$ cat config.mk
export PLATFORM = asap7
export DESIGN_NAME = spike_isi_monitor
export DESIGN_NICKNAME = d
export VERILOG_FILES = /design/src/rtl/spike_isi_monitor.sv
export SDC_FILE = /design/constraint.sdc
export NUM_CORES = 1
export LEC_CHECK = 0
export BUFFER_PORTS_ARGS = -buffer_cell BUFx3_ASAP7_75t_R
export CAP_MARGIN = 20
export CORE_UTILIZATION = 45
export CORNER = TC
export DETAILED_ROUTE_END_ITERATION = 7
export PLACE_DENSITY_LB_ADDON = 0.2
export SYNTH_ARGS = -nofsm -noshare
export SYNTH_HDL_FRONTEND = slang
export SYNTH_SLANG_ARGS = --single-unit
$ cat constraint.sdc
# times in ps, capacitances in fF
create_clock -name CLOCK_50 -period 940 [get_ports CLOCK_50]
set_input_delay 188 -clock CLOCK_50 [delete_from_list [all_inputs] [get_ports CLOCK_50]]
set_output_delay 188 -clock CLOCK_50 [all_outputs]
set_load 1 [all_outputs]
$ cat src/rtl/spike_isi_monitor.sv
// -----------------------------------------------------------------------------
// spike_isi_monitor
//
// Watches the FHN neuron's one-bit firing flag and:
//   * synchronises it and detects clean rising edges,
//   * applies a refractory lockout after each accepted spike,
//   * measures the inter-spike interval (ISI) in clock cycles and hands it out
//     over a valid/ready interface, flagging (sticky) any ISI that had to be
//     dropped because the previous one was still pending,
//   * counts accepted spikes per 2^WIN_BITS-cycle window and shows the count
//     on an 8-segment thermometer LED bar,
//   * optionally drives a fixed-width synaptic pulse to the next neuron.
//
// Build option:
//   SPIKE_MON_SYNOUT_EN  defined   -> syn_out pulses PULSE_LEN cycles per spike
//                        undefined -> no pulse counter, syn_out tied low
//
// Parameters:
//   ISI_W     ISI counter / isi_data width
//   RATE_W    spike-per-window counter width (>= 4 for the LED bar)
//   WIN_BITS  window length is 2^WIN_BITS cycles
//   REFRACT   lockout cycles after an accepted spike (>= 1)
//   PULSE_LEN syn_out high time in cycles (>= 1)
//
// Ports:
//   CLOCK_50     in   system clock
//   RESET        in   synchronous, active-high reset
//   spike_in     in   asynchronous spike level from the neuron
//   isi_data     out  last measured ISI, held while isi_valid is high
//   isi_valid    out  ISI available
//   isi_ready    in   consumer accepts (transfer on isi_valid & isi_ready)
//   isi_overrun  out  sticky: an ISI was dropped while isi_valid was high
//   rate_count   out  spikes counted in the last completed window
//   rate_valid   out  one-cycle pulse when rate_count updates
//   LED          out  thermometer bar of rate_count
//   syn_out      out  synaptic pulse to the next neuron
//
// Latency: spike_in rise in cycle 0 -> edge registered in cycle 3 ->
//          isi_valid / syn_out high in cycle 4.
// -----------------------------------------------------------------------------
module spike_isi_monitor #(
   parameter int ISI_W     = 24,
   parameter int RATE_W    = 16,
   parameter int WIN_BITS  = 20,
   parameter int REFRACT   = 64,
   parameter int PULSE_LEN = 4096
) (
   input  logic              CLOCK_50,
   input  logic              RESET,
   input  logic              spike_in,
   output logic [ISI_W-1:0]  isi_data,
   output logic              isi_valid,
   input  logic              isi_ready,
   output logic              isi_overrun,
   output logic [RATE_W-1:0] rate_count,
   output logic              rate_valid,
   output logic [7:0]        LED,
   output logic              syn_out
);

   // Elaboration-time sanity checks on the configuration.
   if (REFRACT < 1) begin : g_bad_refract
      $error("spike_isi_monitor: REFRACT must be >= 1");
   end
   if (PULSE_LEN < 1) begin : g_bad_pulse_len
      $error("spike_isi_monitor: PULSE_LEN must be >= 1");
   end

   typedef enum logic [1:0] {
      S_IDLE,   // no spike since reset
      S_ARMED,  // measuring, next edge is accepted and emits an ISI
      S_REFR    // lockout after an accepted spike, edges ignored
   } state_t;

   localparam int                REF_W    = $clog2(REFRACT + 1);
   localparam logic [REF_W-1:0]  REF_LAST = REF_W'(REFRACT - 1);

   // ---------------------------------------------------------------------------
   // Synchroniser and registered rising-edge detect.
   // ---------------------------------------------------------------------------
   logic sync1, sync2, sync3, rise_q;

   // NOTE: clocked state is always written with <= so every flop samples the
   // pre-edge value of its neighbour; with = the chain would collapse into one
   // flop in simulation.
   always_ff @(posedge CLOCK_50) begin
      if (RESET) begin
         sync1  <= 1'b0;
         sync2  <= 1'b0;
         sync3  <= 1'b0;
         rise_q <= 1'b0;
      end else begin
         sync1  <= spike_in;
         sync2  <= sync1;
         sync3  <= sync2;
         rise_q <= sync2 & ~sync3;
      end
   end

   // ---------------------------------------------------------------------------
   // Spike acceptance FSM.
   // ---------------------------------------------------------------------------
   state_t           state, state_nxt;
   logic [REF_W-1:0] ref_cnt;
   logic             accept;   // edge taken as a real spike
   logic             emit;     // accepted spike that closes an ISI

   always_ff @(posedge CLOCK_50) begin
      if (RESET) state <= S_IDLE;
      else       state <= state_nxt;
   end

   // NOTE: every combinational output gets a default before the case so no
   // path leaves it unassigned, which would otherwise infer a latch.
   always_comb begin
      state_nxt = state;
      case (state)
         S_IDLE:  if (rise_q) state_nxt = S_REFR;
         S_ARMED: if (rise_q) state_nxt = S_REFR;
         S_REFR:  if (ref_cnt == REF_LAST) state_nxt = S_ARMED;
         default: state_nxt = S_IDLE;
      endcase
   end

   always_comb begin
      accept = 1'b0;
      emit   = 1'b0;
      case (state)
         S_IDLE:  accept = rise_q;
         S_ARMED: begin
            accept = rise_q;
            emit   = rise_q;
         end
         default: ;
      endcase
   end

   // Refractory counter: runs only while in S_REFR, so REFR lasts REFRACT cycles.
   always_ff @(posedge CLOCK_50) begin
      if (RESET || state != S_REFR) ref_cnt <= '0;
      else                          ref_cnt <= ref_cnt + 1'b1;
   end

   // ---------------------------------------------------------------------------
   // ISI counter and valid/ready output stage.
   // ---------------------------------------------------------------------------
   logic [ISI_W-1:0] isi_cnt;
   logic [ISI_W-1:0] isi_inc;   // counter + 1, saturating at all-ones

   // The counter is cleared in the accept cycle, so the emitted value
   // (counter + 1) equals the cycle distance between the two accepted edges.
   assign isi_inc = (&isi_cnt) ? isi_cnt : isi_cnt + 1'b1;

   always_ff @(posedge CLOCK_50) begin
      if (RESET || accept)    isi_cnt <= '0;
      else if (state != S_IDLE) isi_cnt <= isi_inc;
   end

   always_ff @(posedge CLOCK_50) begin
      if (RESET) begin
         isi_data    <= '0;
         isi_valid   <= 1'b0;
         isi_overrun <= 1'b0;
      end else if (emit) begin
         if (!isi_valid || isi_ready) begin
            // Free slot, or the pending value leaves this cycle.
            isi_data  <= isi_inc;
            isi_valid <= 1'b1;
         end else begin
            // Consumer is stalled: keep the old ISI, record the loss.
            isi_overrun <= 1'b1;
         end
      end else if (isi_ready) begin
         isi_valid <= 1'b0;
      end
   end

   // ---------------------------------------------------------------------------
   // Spike rate per window and LED bar.
   // ---------------------------------------------------------------------------
   logic [WIN_BITS-1:0] win_cnt;
   logic [RATE_W-1:0]   spk_cnt;
   logic [RATE_W-1:0]   spk_now;   // spike count including this cycle's spike
   logic                win_wrap;

   assign win_wrap = &win_cnt;
   assign spk_now  = (accept && !(&spk_cnt)) ? spk_cnt + 1'b1 : spk_cnt;

   function automatic logic [7:0] thermo(input logic [RATE_W-1:0] n);
      logic [7:0] t;
      t = '0;
      for (int i = 0; i < 7; i++) t[i] = (n >= RATE_W'(i + 1));
      t[7] = (n >= RATE_W'(8)) || (&n);
      return t;
   endfunction

   always_ff @(posedge CLOCK_50) begin
      if (RESET) begin
         win_cnt    <= '0;
         spk_cnt    <= '0;
         rate_count <= '0;
         rate_valid <= 1'b0;
         LED        <= '0;
      end else begin
         win_cnt    <= win_cnt + 1'b1;
         rate_valid <= win_wrap;
         if (win_wrap) begin
            rate_count <= spk_now;
            LED        <= thermo(spk_now);
            spk_cnt    <= '0;
         end else begin
            spk_cnt    <= spk_now;
         end
      end
   end

   // ---------------------------------------------------------------------------
   // Synaptic output pulse.
   // ---------------------------------------------------------------------------
`ifdef SPIKE_MON_SYNOUT_EN
   localparam int                 PULSE_W    = $clog2(PULSE_LEN + 1);
   localparam logic [PULSE_W-1:0] PULSE_LAST = PULSE_W'(PULSE_LEN - 1);

   logic [PULSE_W-1:0] pulse_cnt;   // remaining high cycles after this one

   // Any accepted spike (re)loads the counter, so a retrigger restarts the
   // full PULSE_LEN high time.
   always_ff @(posedge CLOCK_50) begin
      if (RESET) begin
         pulse_cnt <= '0;
         syn_out   <= 1'b0;
      end else if (accept) begin
         pulse_cnt <= PULSE_LAST;
         syn_out   <= 1'b1;
      end else if (pulse_cnt != '0) begin
         pulse_cnt <= pulse_cnt - 1'b1;
      end else begin
         syn_out   <= 1'b0;
      end
   end
`else
   assign syn_out = 1'b0;
`endif

endmodule

==> results of run 1 <==
-- state kept, by name, summed over array words and instances (netlist names), 2 cells and up --
register / cells
isi_cnt: 24
LED: 8
ref_cnt: 7
isi_data: 24
state: 2
rate_count: 16
spk_cnt: 16
win_cnt: 20
-- synth_stat cells, drive strengths merged, types with 16 or more instances --
| cell | number |
|---|---|
| DFFHQN | 124 |
| INV | 69 |
| AND2 | 43 |
| AND3 | 41 |
| NAND2 | 39 |
| OR3 | 38 |
| NOR2 | 34 |
| BUF | 31 |
| XOR2 | 22 |
| OAI21 | 20 |
| OR2 | 19 |
| OR4 | 18 |
| OA21 | 17 |
| OA211 | 16 |
-- worst paths after layout --
path | from | end | slack, ps
worst min register to register | sync1 | sync2 | 49
worst max register to register | win_cnt[0] | LED[4] | 432
worst max-delay path | win_cnt[0] | LED[4] | 432
worst min-delay path | sync1 | sync2 | 49
-- critical path, cell delays in order (launching register included) --
cell and delay, ps:
DFFHQNx1 68, OR4x1 59, OR5x1 72, OR5x1 67
OR4x1 71, OR2x2 68, INVx5 23, AND3x1 30
AO221x2 30
-- metrics by stage --
stage / utilization (%) / area, µm² / power, W
final: 51.25 / 93.78 / 0.0003374
after global routing: 51.25 / 93.78 / 0.0003453
after CTS: 51.25 / 93.78 / 0.0003394
after detailed placement: 48.36 / 88.49 / 0.0001704
after global placement: 48.36 / 88.49 / 0.0001703
after floorplan: - / 83.11 / 0.0001698
-- layer usage --
metal  wire length [µm]  part of all wire [%]
M2                  621                    43
M3                  678                    47
M5                   40                   2.8
M7                    0                     0
M4                   94                   6.6
M6                    0                     0
-- layout make-up --
type	instances	area [µm²]
tap	100	2.916
tie	1	0.04374
fill	944	89.20
multi-input combinational	391	41.39
clock buffer	27	5.074
timing repair buffer	56	4.899
clock inverter	3	0.2187
sequential	124	36.16
inverter	69	3.076
-- kinds of logic (layout without fill, tap and decap cells) --
logic type | count (synthesis) | after routing | synth area share [%]
buf+inv | 100 | 155 | 6.632
xor+xnor | 35 | 35 | 6.754
simple gates | 254 | 254 | 28.47
other cells | 1 | 1 | 0.05263
compound gates | 102 | 102 | 14.58
flops | 124 | 124 | 43.51
-- report_power, final --
group	internal (W)	switching [W]	total (W)	leakage [nW]
logic	0.00000206	0.00000449	0.00000661	59.2
registers	0.000158	0.000000974	0.000159	27.1
clock network	0.000111	0.0000611	0.000172	7.68
==> impl_metrics.tcl, run 1 <==
set metrics [dict create \
    diodes 0 \
    area_growth_pct 12.84 \
    nets 664 \
    use_m4_pct 2.399 \
    p_per_area_nw_per_um2 3598 \
    drive_gt1_share_pct 32.79 \
    avgSynthCellArea_um2 0.1349 \
    hold-path-cell-count 1 \
    cts-resized-gates 0 \
    cts_hold_buf 0 \
    synth_area_leaders "DFFHQNx1 44%, AND2x2 4.5%, AND3x1 4.3%, XOR2x2 4.2%, NAND2x1 4.1%" \
    dp_slack_ps 430.9 \
    drc 0 \
    place_inst 741 \
    cp.arrival_ps 575 \
    fin_crit_ps 507.9 \
    skew_ps 5.527 \
    num_rows 50 \
    gr-total-overflow 0 \
    fp.dieH_um 15.59 \
    grt.m2_usage_pct 17.38 \
    r2r_cells 8 \
    clock-sinks 124 \
    cts_htree_levels 4 \
    synth_seq_cells 124 \
    cts_buffers 17 \
    holdWs_ps 49.49 \
    final_cells 771 \
    drv_slew 0 \
    postCtsSetupRepairBufs 0 \
    ys_types 32 \
    setup_slack_ps 432.1 \
    final_common_cell "DFFHQNx1" \
    relSlewSlack_pct 28.39 \
    worst_pin_slew_ps 229.1 \
    final_cell_mix "124 x DFFHQNx1, 68 x INVx1, 56 x BUFx3" \
    start_util_pct 45.42 \
    hold_viol_final 0 \
    grt_pass1_vias 4906 \
    ant_nets 0 \
    syn_area_um2 83.11 \
    coreArea_um2 183.0 \
    path_class "reg -> reg" \
    die_area_um2 243.0 \
    clk_latency_ps 82 \
    status "finished, final reports clean" \
    gp_congestion 0.5572 \
    cap_viol_max_count 0 \
    setup_viol 0 \
    dieWidth_um 15.59 \
    synth-main-ff-cell "DFFHQNx1" \
    io_pins 56 \
    ctsLongestPathBuffers 2 \
    synthArstFlopShare_pct 0 \
    leakage_nw 94.01 \
    fmax_mhz 1969 \
    period_share_pct 54.03 \
    cts_tree "done" \
    busiest_layer "M2" \
    clk_pin_slew_ps 14 \
    hpwl_um 1051 \
    num_vias 5277 \
    syn-instance-count 616 \
    first_pass_iters 4 \
    drtIter0Drc 82 \
    rsz0062_at_grt "false" \
    peakVddDrop_uv 932.2 \
    grt_max_degree 34 \
    tns_ps 0 \
    crit_fanout 13 \
    port_buffers 54 \
    yosys.area.top_type_share_pct 43.51 \
    post_drt_wl_per_cell_um 1.860 \
    ys_seq_area_share_pct 43.51 \
    synth_fp_nets 620 \
    synth_top_area_cell "DFFHQNx1" \
    cp_data_required_time_ps 1007 \
    track_usage_pct 7.321 \
    routed_wl_um 1434 \
    crit_path_end_kind "register" \
    avgViaCountPerCell 6.844 \
    hold_class "reg -> reg" \
    m3_usage_pct 13.85 \
    crit_path_start_kind "register" \
    cts_root_buf "BUFx4" \
    synth_warnings 1 \
    grt_pass1_wl_um 2331 \
]
(Power assumes the default switching activity.)
==> run 2, diff against run 1 <==
- clock period: 940 -> 491 ps (I/O delays scaled with it)
==> run 2 against run 1 <==
Compared with the run above:
- wire length is 1.2% lower
- first-iteration DRC count is 77% higher
- setup slack worse by 390 ps
- via count is 0.83% higher
- design area is 0.11% higher
- sequential share of layout area hardly changed
- non-clock buffer count is 4 higher
- maximum frequency is 14% higher
- register-to-register slack worse by 390 ps
- combinational power is 100% higher
- largest cell class unchanged
- highest routed layer unchanged
==> impl_metrics.tcl, run 2 (same netlist as run 1, synthesis figures left out) <==
set metrics [dict create \
    drive_gt1_share_pct 33.19 \
    track_usage_pct 7.422 \
    clockPowerShare_pct 49.8 \
    final_common_cell "DFFHQNx1" \
    period_share_pct 90.67 \
    coreArea_um2 183.0 \
    hold_viol_final 0 \
    sw_frac_of_total_pct 20.32 \
    switchingPower_w 0.0001286 \
    gr-total-overflow 0 \
    diodes 0 \
    crit_start "win_cnt[0]" \
    dieWidth_um 15.59 \
    grt_max_degree 30 \
    clk_latency_ps 85 \
    reg2reg_from "win_cnt[0]" \
    seq_area_um2 36.16 \
    cp_num_buf_inv 1 \
    postCtsSetupRepairBufs 0 \
    cts_buffers 17 \
    busiest_layer "M2" \
    cts-resized-gates 0 \
    grt_pass1_wl_um 2350 \
    fmax_mhz 2246 \
    setup_viol 0 \
    clk_pin_slew_ps 14 \
    cp_top_family "simple AND/OR/NAND/NOR gates" \
    p_per_area_nw_per_um2 6742 \
    hold_class "in -> reg" \
    use_m4_pct 2.721 \
    nFillCells 906 \
    avgViaCountPerCell 6.866 \
    num_rows 50 \
    final_design_area_no_fill_um2 93.88 \
    port_buffers 54 \
    peakVddDrop_uv 1818 \
    cts_hold_buf 0 \
    m3_usage_pct 14.19 \
    multi_input_area_um2 41.39 \
    max_stage_delay_ps 72 \
    drc 0 \
    p_seq_share_pct 48.1 \
    worst_pin_slew_ps 224.6 \
    wl_m4_um 89 \
    relSlewSlack_pct 29.82 \
    nets 668 \
    die_area_um2 243.0 \
    fp.dieH_um 15.59 \
    cts_htree_levels 4 \
    cp_data_required_time_ps 568 \
    cp_slowest_cell "OR5x1" \
    num_vias 5321 \
    grt_pass1_vias 5056 \
    hpwl_um 1024 \
    cap_viol_max_count 0 \
    routed_wl_um 1417 \
    path_cells "OR4x1, OR5x1, OR5x1, OR4x1, BUFx3, AND2x2, AO32x1, OR2x2" \
    skew_ps 6.221 \
    start_util_pct 45.42 \
    drtIter0Drc 145 \
    rsz0062_at_grt "false" \
    place_area_um2 88.84 \
    m3_length_um 665 \
    ctsLongestPathBuffers 2 \
    io_pins 56 \
    hold_start "spike_in" \
    first_pass_iters 2 \
    drv_slew 0 \
    p_int_w 0.0005042 \
    path_class "reg -> reg" \
    cts_tree "done" \
    wl_m2_um 620 \
    tns_ps 0 \
    fin_util_pct 51.31 \
    grt.m2_usage_pct 16.84 \
    area_growth_pct 12.96 \
    combPwrFrac_pct 2.1 \
    reg.largest.list "isi_cnt (24), isi_data (24), win_cnt (20)" \
    crit_path_start_kind "register" \
    ant_nets 0 \
    post_drt_wl_per_cell_um 1.828 \
    cp.arrival_ps 523 \
    holdWs_ps 33.53 \
    leakage_nw 94.17 \
    cts_root_buf "BUFx4" \
    clock-sinks 124 \
    crit_path_end_kind "register" \
    final_cell_mix "124 x DFFHQNx1, 68 x INVx1, 60 x BUFx3" \
    crit_fanout 12 \
    fin_crit_ps 445.2 \
    status "finished, final reports clean" \
    gp_congestion 0.5572 \
]
## run 2: worst paths after layout
kind,to,slack (ps),depth (start not counted)
max,LED[5],46,8
min,sync1,34,2
max reg2reg,LED[5],46,8
min reg2reg,sync2,49,1
## run 2: per-stage QoR
stage / std cells / total power, W / setup slack [ps]
global placement: 745 / 0.0003264 / 58.20
detailed placement: 745 / 0.0003266 / 52.49
CTS: 775 / 0.0006367 / 47.00
floorplan: 616 / 0.0003250 / 44.50
global route: 775 / 0.0006483 / 32.13
finish: 775 / 0.0006329 / 45.80
## run 2: power groups by stage
stage | clock network, W | registers (W) | logic, W
floorplan | 0 | 0.000313 | 0.0000120
global placement | 0 | 0.000313 | 0.0000131
CTS | 0.000319 | 0.000305 | 0.0000133
global route | 0.000330 | 0.000304 | 0.0000139
finish | 0.000315 | 0.000305 | 0.0000132
detailed placement | 0 | 0.000313 | 0.0000132
## run 2: per-layer routing
| layer | vias to the layer above | part of all wire (%) |
|---|---|---|
| M7 | - | 0 |
| M1 | 2165 | - |
| M6 | 0 | 0 |
| M3 | 203 | 47 |
| M4 | 52 | 6.3 |
| M2 | 2901 | 44 |
| M5 | 0 | 3.0 |
## run 2: final cells by class
| cell class | instances | area share, % |
|---|---|---|
| Multi-Input combinational cell | 391 | 44.09 |
| Clock inverter | 3 | 0.2640 |
| Inverter | 69 | 3.277 |
| Tap cell | 100 | 3.106 |
| Clock buffer | 27 | 5.109 |
| Sequential cell | 124 | 38.52 |
| Timing Repair Buffer | 60 | 5.591 |
| Tie cell | 1 | 0.04659 |
## run 2: worst register-to-register path, stage delays in order, from the launching register on
cell,delay (ps)
DFFHQNx1,67
OR4x1,59
OR5x1,72
OR5x1,69
OR4x1,48
BUFx3,30
AND2x2,35
AO32x1,36
OR2x2,23
==> run 3, diff against run 2 <==
- clock period: 491 -> 369 ps (I/O delays scaled with it)
==> run 3 against run 2 <==
Compared with the run above:
- maximum frequency grew 22%
- via count increased by 3.5%
- final cell count is 7.9% higher
- sequential cell count unchanged
- global-route usage grew 0.26 points
- core utilization rose by 2.8 points
- non-clock buffer count rose by 59
- critical path type unchanged
==> impl_metrics.tcl, run 3 (same netlist as run 1, synthesis figures left out) <==
set metrics [dict create \
    gr-total-overflow 0 \
    nFillCells 977 \
    relSlewSlack_pct 65.72 \
    num_rows 50 \
    reg2reg_from "win_cnt[0]" \
    avgViaCountPerCell 6.589 \
    path_class "reg -> reg" \
    io_pins 56 \
    status "finished, final reports clean" \
    max_stage_delay_ps 54 \
    crit_start "win_cnt[0]" \
    crit_path_start_kind "register" \
    cap_viol_max_count 0 \
    routed_wl_um 1504 \
    drc 0 \
    setup_viol 0 \
    cts_buffers 17 \
    finalPower_w 0.0008349 \
    crit_fanout 5 \
    ant_nets 0 \
    fmax_mhz 2739 \
    drtIter0Drc 153 \
    start_util_pct 45.42 \
    regToRegSetupSlack_ps 4 \
    leakage_nw 105.9 \
    dieWidth_um 15.59 \
    coreArea_um2 183.0 \
    path_cells "OR4x1, OR5x1, OR5x1, OR4x1, OR2x2, INVx5, AND3x1, AO221x2" \
    crit_path_end_kind "register" \
    gp_congestion 0.5474 \
    nets 727 \
    skew_ps 5.253 \
    rr_endpoint "LED[6]" \
    cts_htree_levels 4 \
    tns_ps 0 \
    area_growth_pct 19.19 \
    cp_slowest_cell "OR5x1" \
    rsz0062_at_grt "true" \
    grt_pass1_vias 5216 \
    crit_end "LED[6]" \
    port_buffers 54 \
    post_drt_wl_per_cell_um 1.799 \
    p_per_area_nw_per_um2 8429 \
    diodes 0 \
    cts_root_buf "BUFx4" \
    drv_slew 0 \
    setup_slack_ps 3.846 \
    cp.depth 8 \
    fin_crit_ps 365.2 \
    cp_data_required_time_ps 436 \
    wl_m4_um 95 \
    worst_pin_slew_ps 109.7 \
    place_inst 798 \
    wl_m2_um 635 \
    dp_slack_ps -13.44 \
    grt_pass1_wl_um 2441 \
    die_area_um2 243.0 \
    hold_class "in -> reg" \
    grt_max_degree 29 \
    cts_tree "done" \
    ctsLongestPathBuffers 2 \
    cp_top_family "simple AND/OR/NAND/NOR gates" \
    r2r_cells 8 \
    drive_gt1_share_pct 38.72 \
    track_usage_pct 7.684 \
    period_share_pct 98.96 \
    clk_pin_slew_ps 14 \
    fp.dieH_um 15.59 \
    cp.arrival_ps 432 \
    cts_hold_buf 0 \
    cp_num_buf_inv 1 \
    final_common_cell "DFFHQNx1" \
    hold_viol_final 0 \
    clock-sinks 124 \
    hpwl_um 1119 \
    final_cell_mix "124 x DFFHQNx1, 117 x BUFx3, 68 x INVx1" \
    peakVddDrop_uv 3763 \
    clk_latency_ps 82 \
    reg.largest.list "isi_cnt (24), isi_data (24), win_cnt (20)" \
    first_pass_iters 4 \
    final_cells 836 \
    num_vias 5508 \
    m3_length_um 733 \
]
==> run 3: routing by layer <==
| layer | GRT usage [%] | part of all wire [%] | vias to the layer above |
|---|---|---|---|
| M7 | 0 | 0 | - |
| M6 | 0 | 0 | 0 |
| M5 | 2.243 | 2.7 | 0 |
| M4 | 2.512 | 6.3 | 47 |
| M3 | 15.47 | 49 | 213 |
| M2 | 17.22 | 42 | 2963 |
| M1 | - | - | 2285 |
==> run 3: timing repair <==
item / 4_1_cts / 5_1_grt
setup endpoints to repair: 30 / 22
gates resized for setup: 1 / 0
pin swaps: 3 / 2
setup buffers: 4 / 2
==> run 3: area by class of cell <==
type | count | area (µm²) | area share (%)
multi-input cells | 391 | 41.39 | 41.79
flip-flops and latches | 124 | 36.16 | 36.50
repair buffers | 119 | 10.53 | 10.63
clock buffers | 28 | 4.651 | 4.695
inverters | 69 | 3.076 | 3.106
well taps | 100 | 2.916 | 2.944
clock inverters | 4 | 0.2916 | 0.2944
tie cells | 1 | 0.04374 | 0.04416
==> run 3: worst min-delay path by stage <==
stage                        start     to  depth (start not counted)
after global placement       sync2  sync3                          1
final                     spike_in  sync1                          2
after floorplan              sync1  sync2                          1
after global routing      spike_in  sync1                          2
after detailed placement     sync2  sync3                          1
after CTS                 spike_in  sync1                          2
==> run 3: power by group <==
group / internal [W] / leakage (nW) / switching [W] / total (W)
clock: 0.000250 / 6.91 / 0.000158 / 0.000409
sequential: 0.000403 / 27.1 / 0.00000111 / 0.000404
combinational: 0.00000853 / 71.8 / 0.0000137 / 0.0000223
==> run 3: per-stage QoR <==
step	hold WS [ps]	util [%]	area (µm²)
floorplan	48.86	-	83.25
global placement	51.20	51.12	93.53
detailed placement	51.71	51.12	93.53
CTS	7.705	54.04	98.88
global route	5.864	54.14	99.06
finish	10.99	54.14	99.06
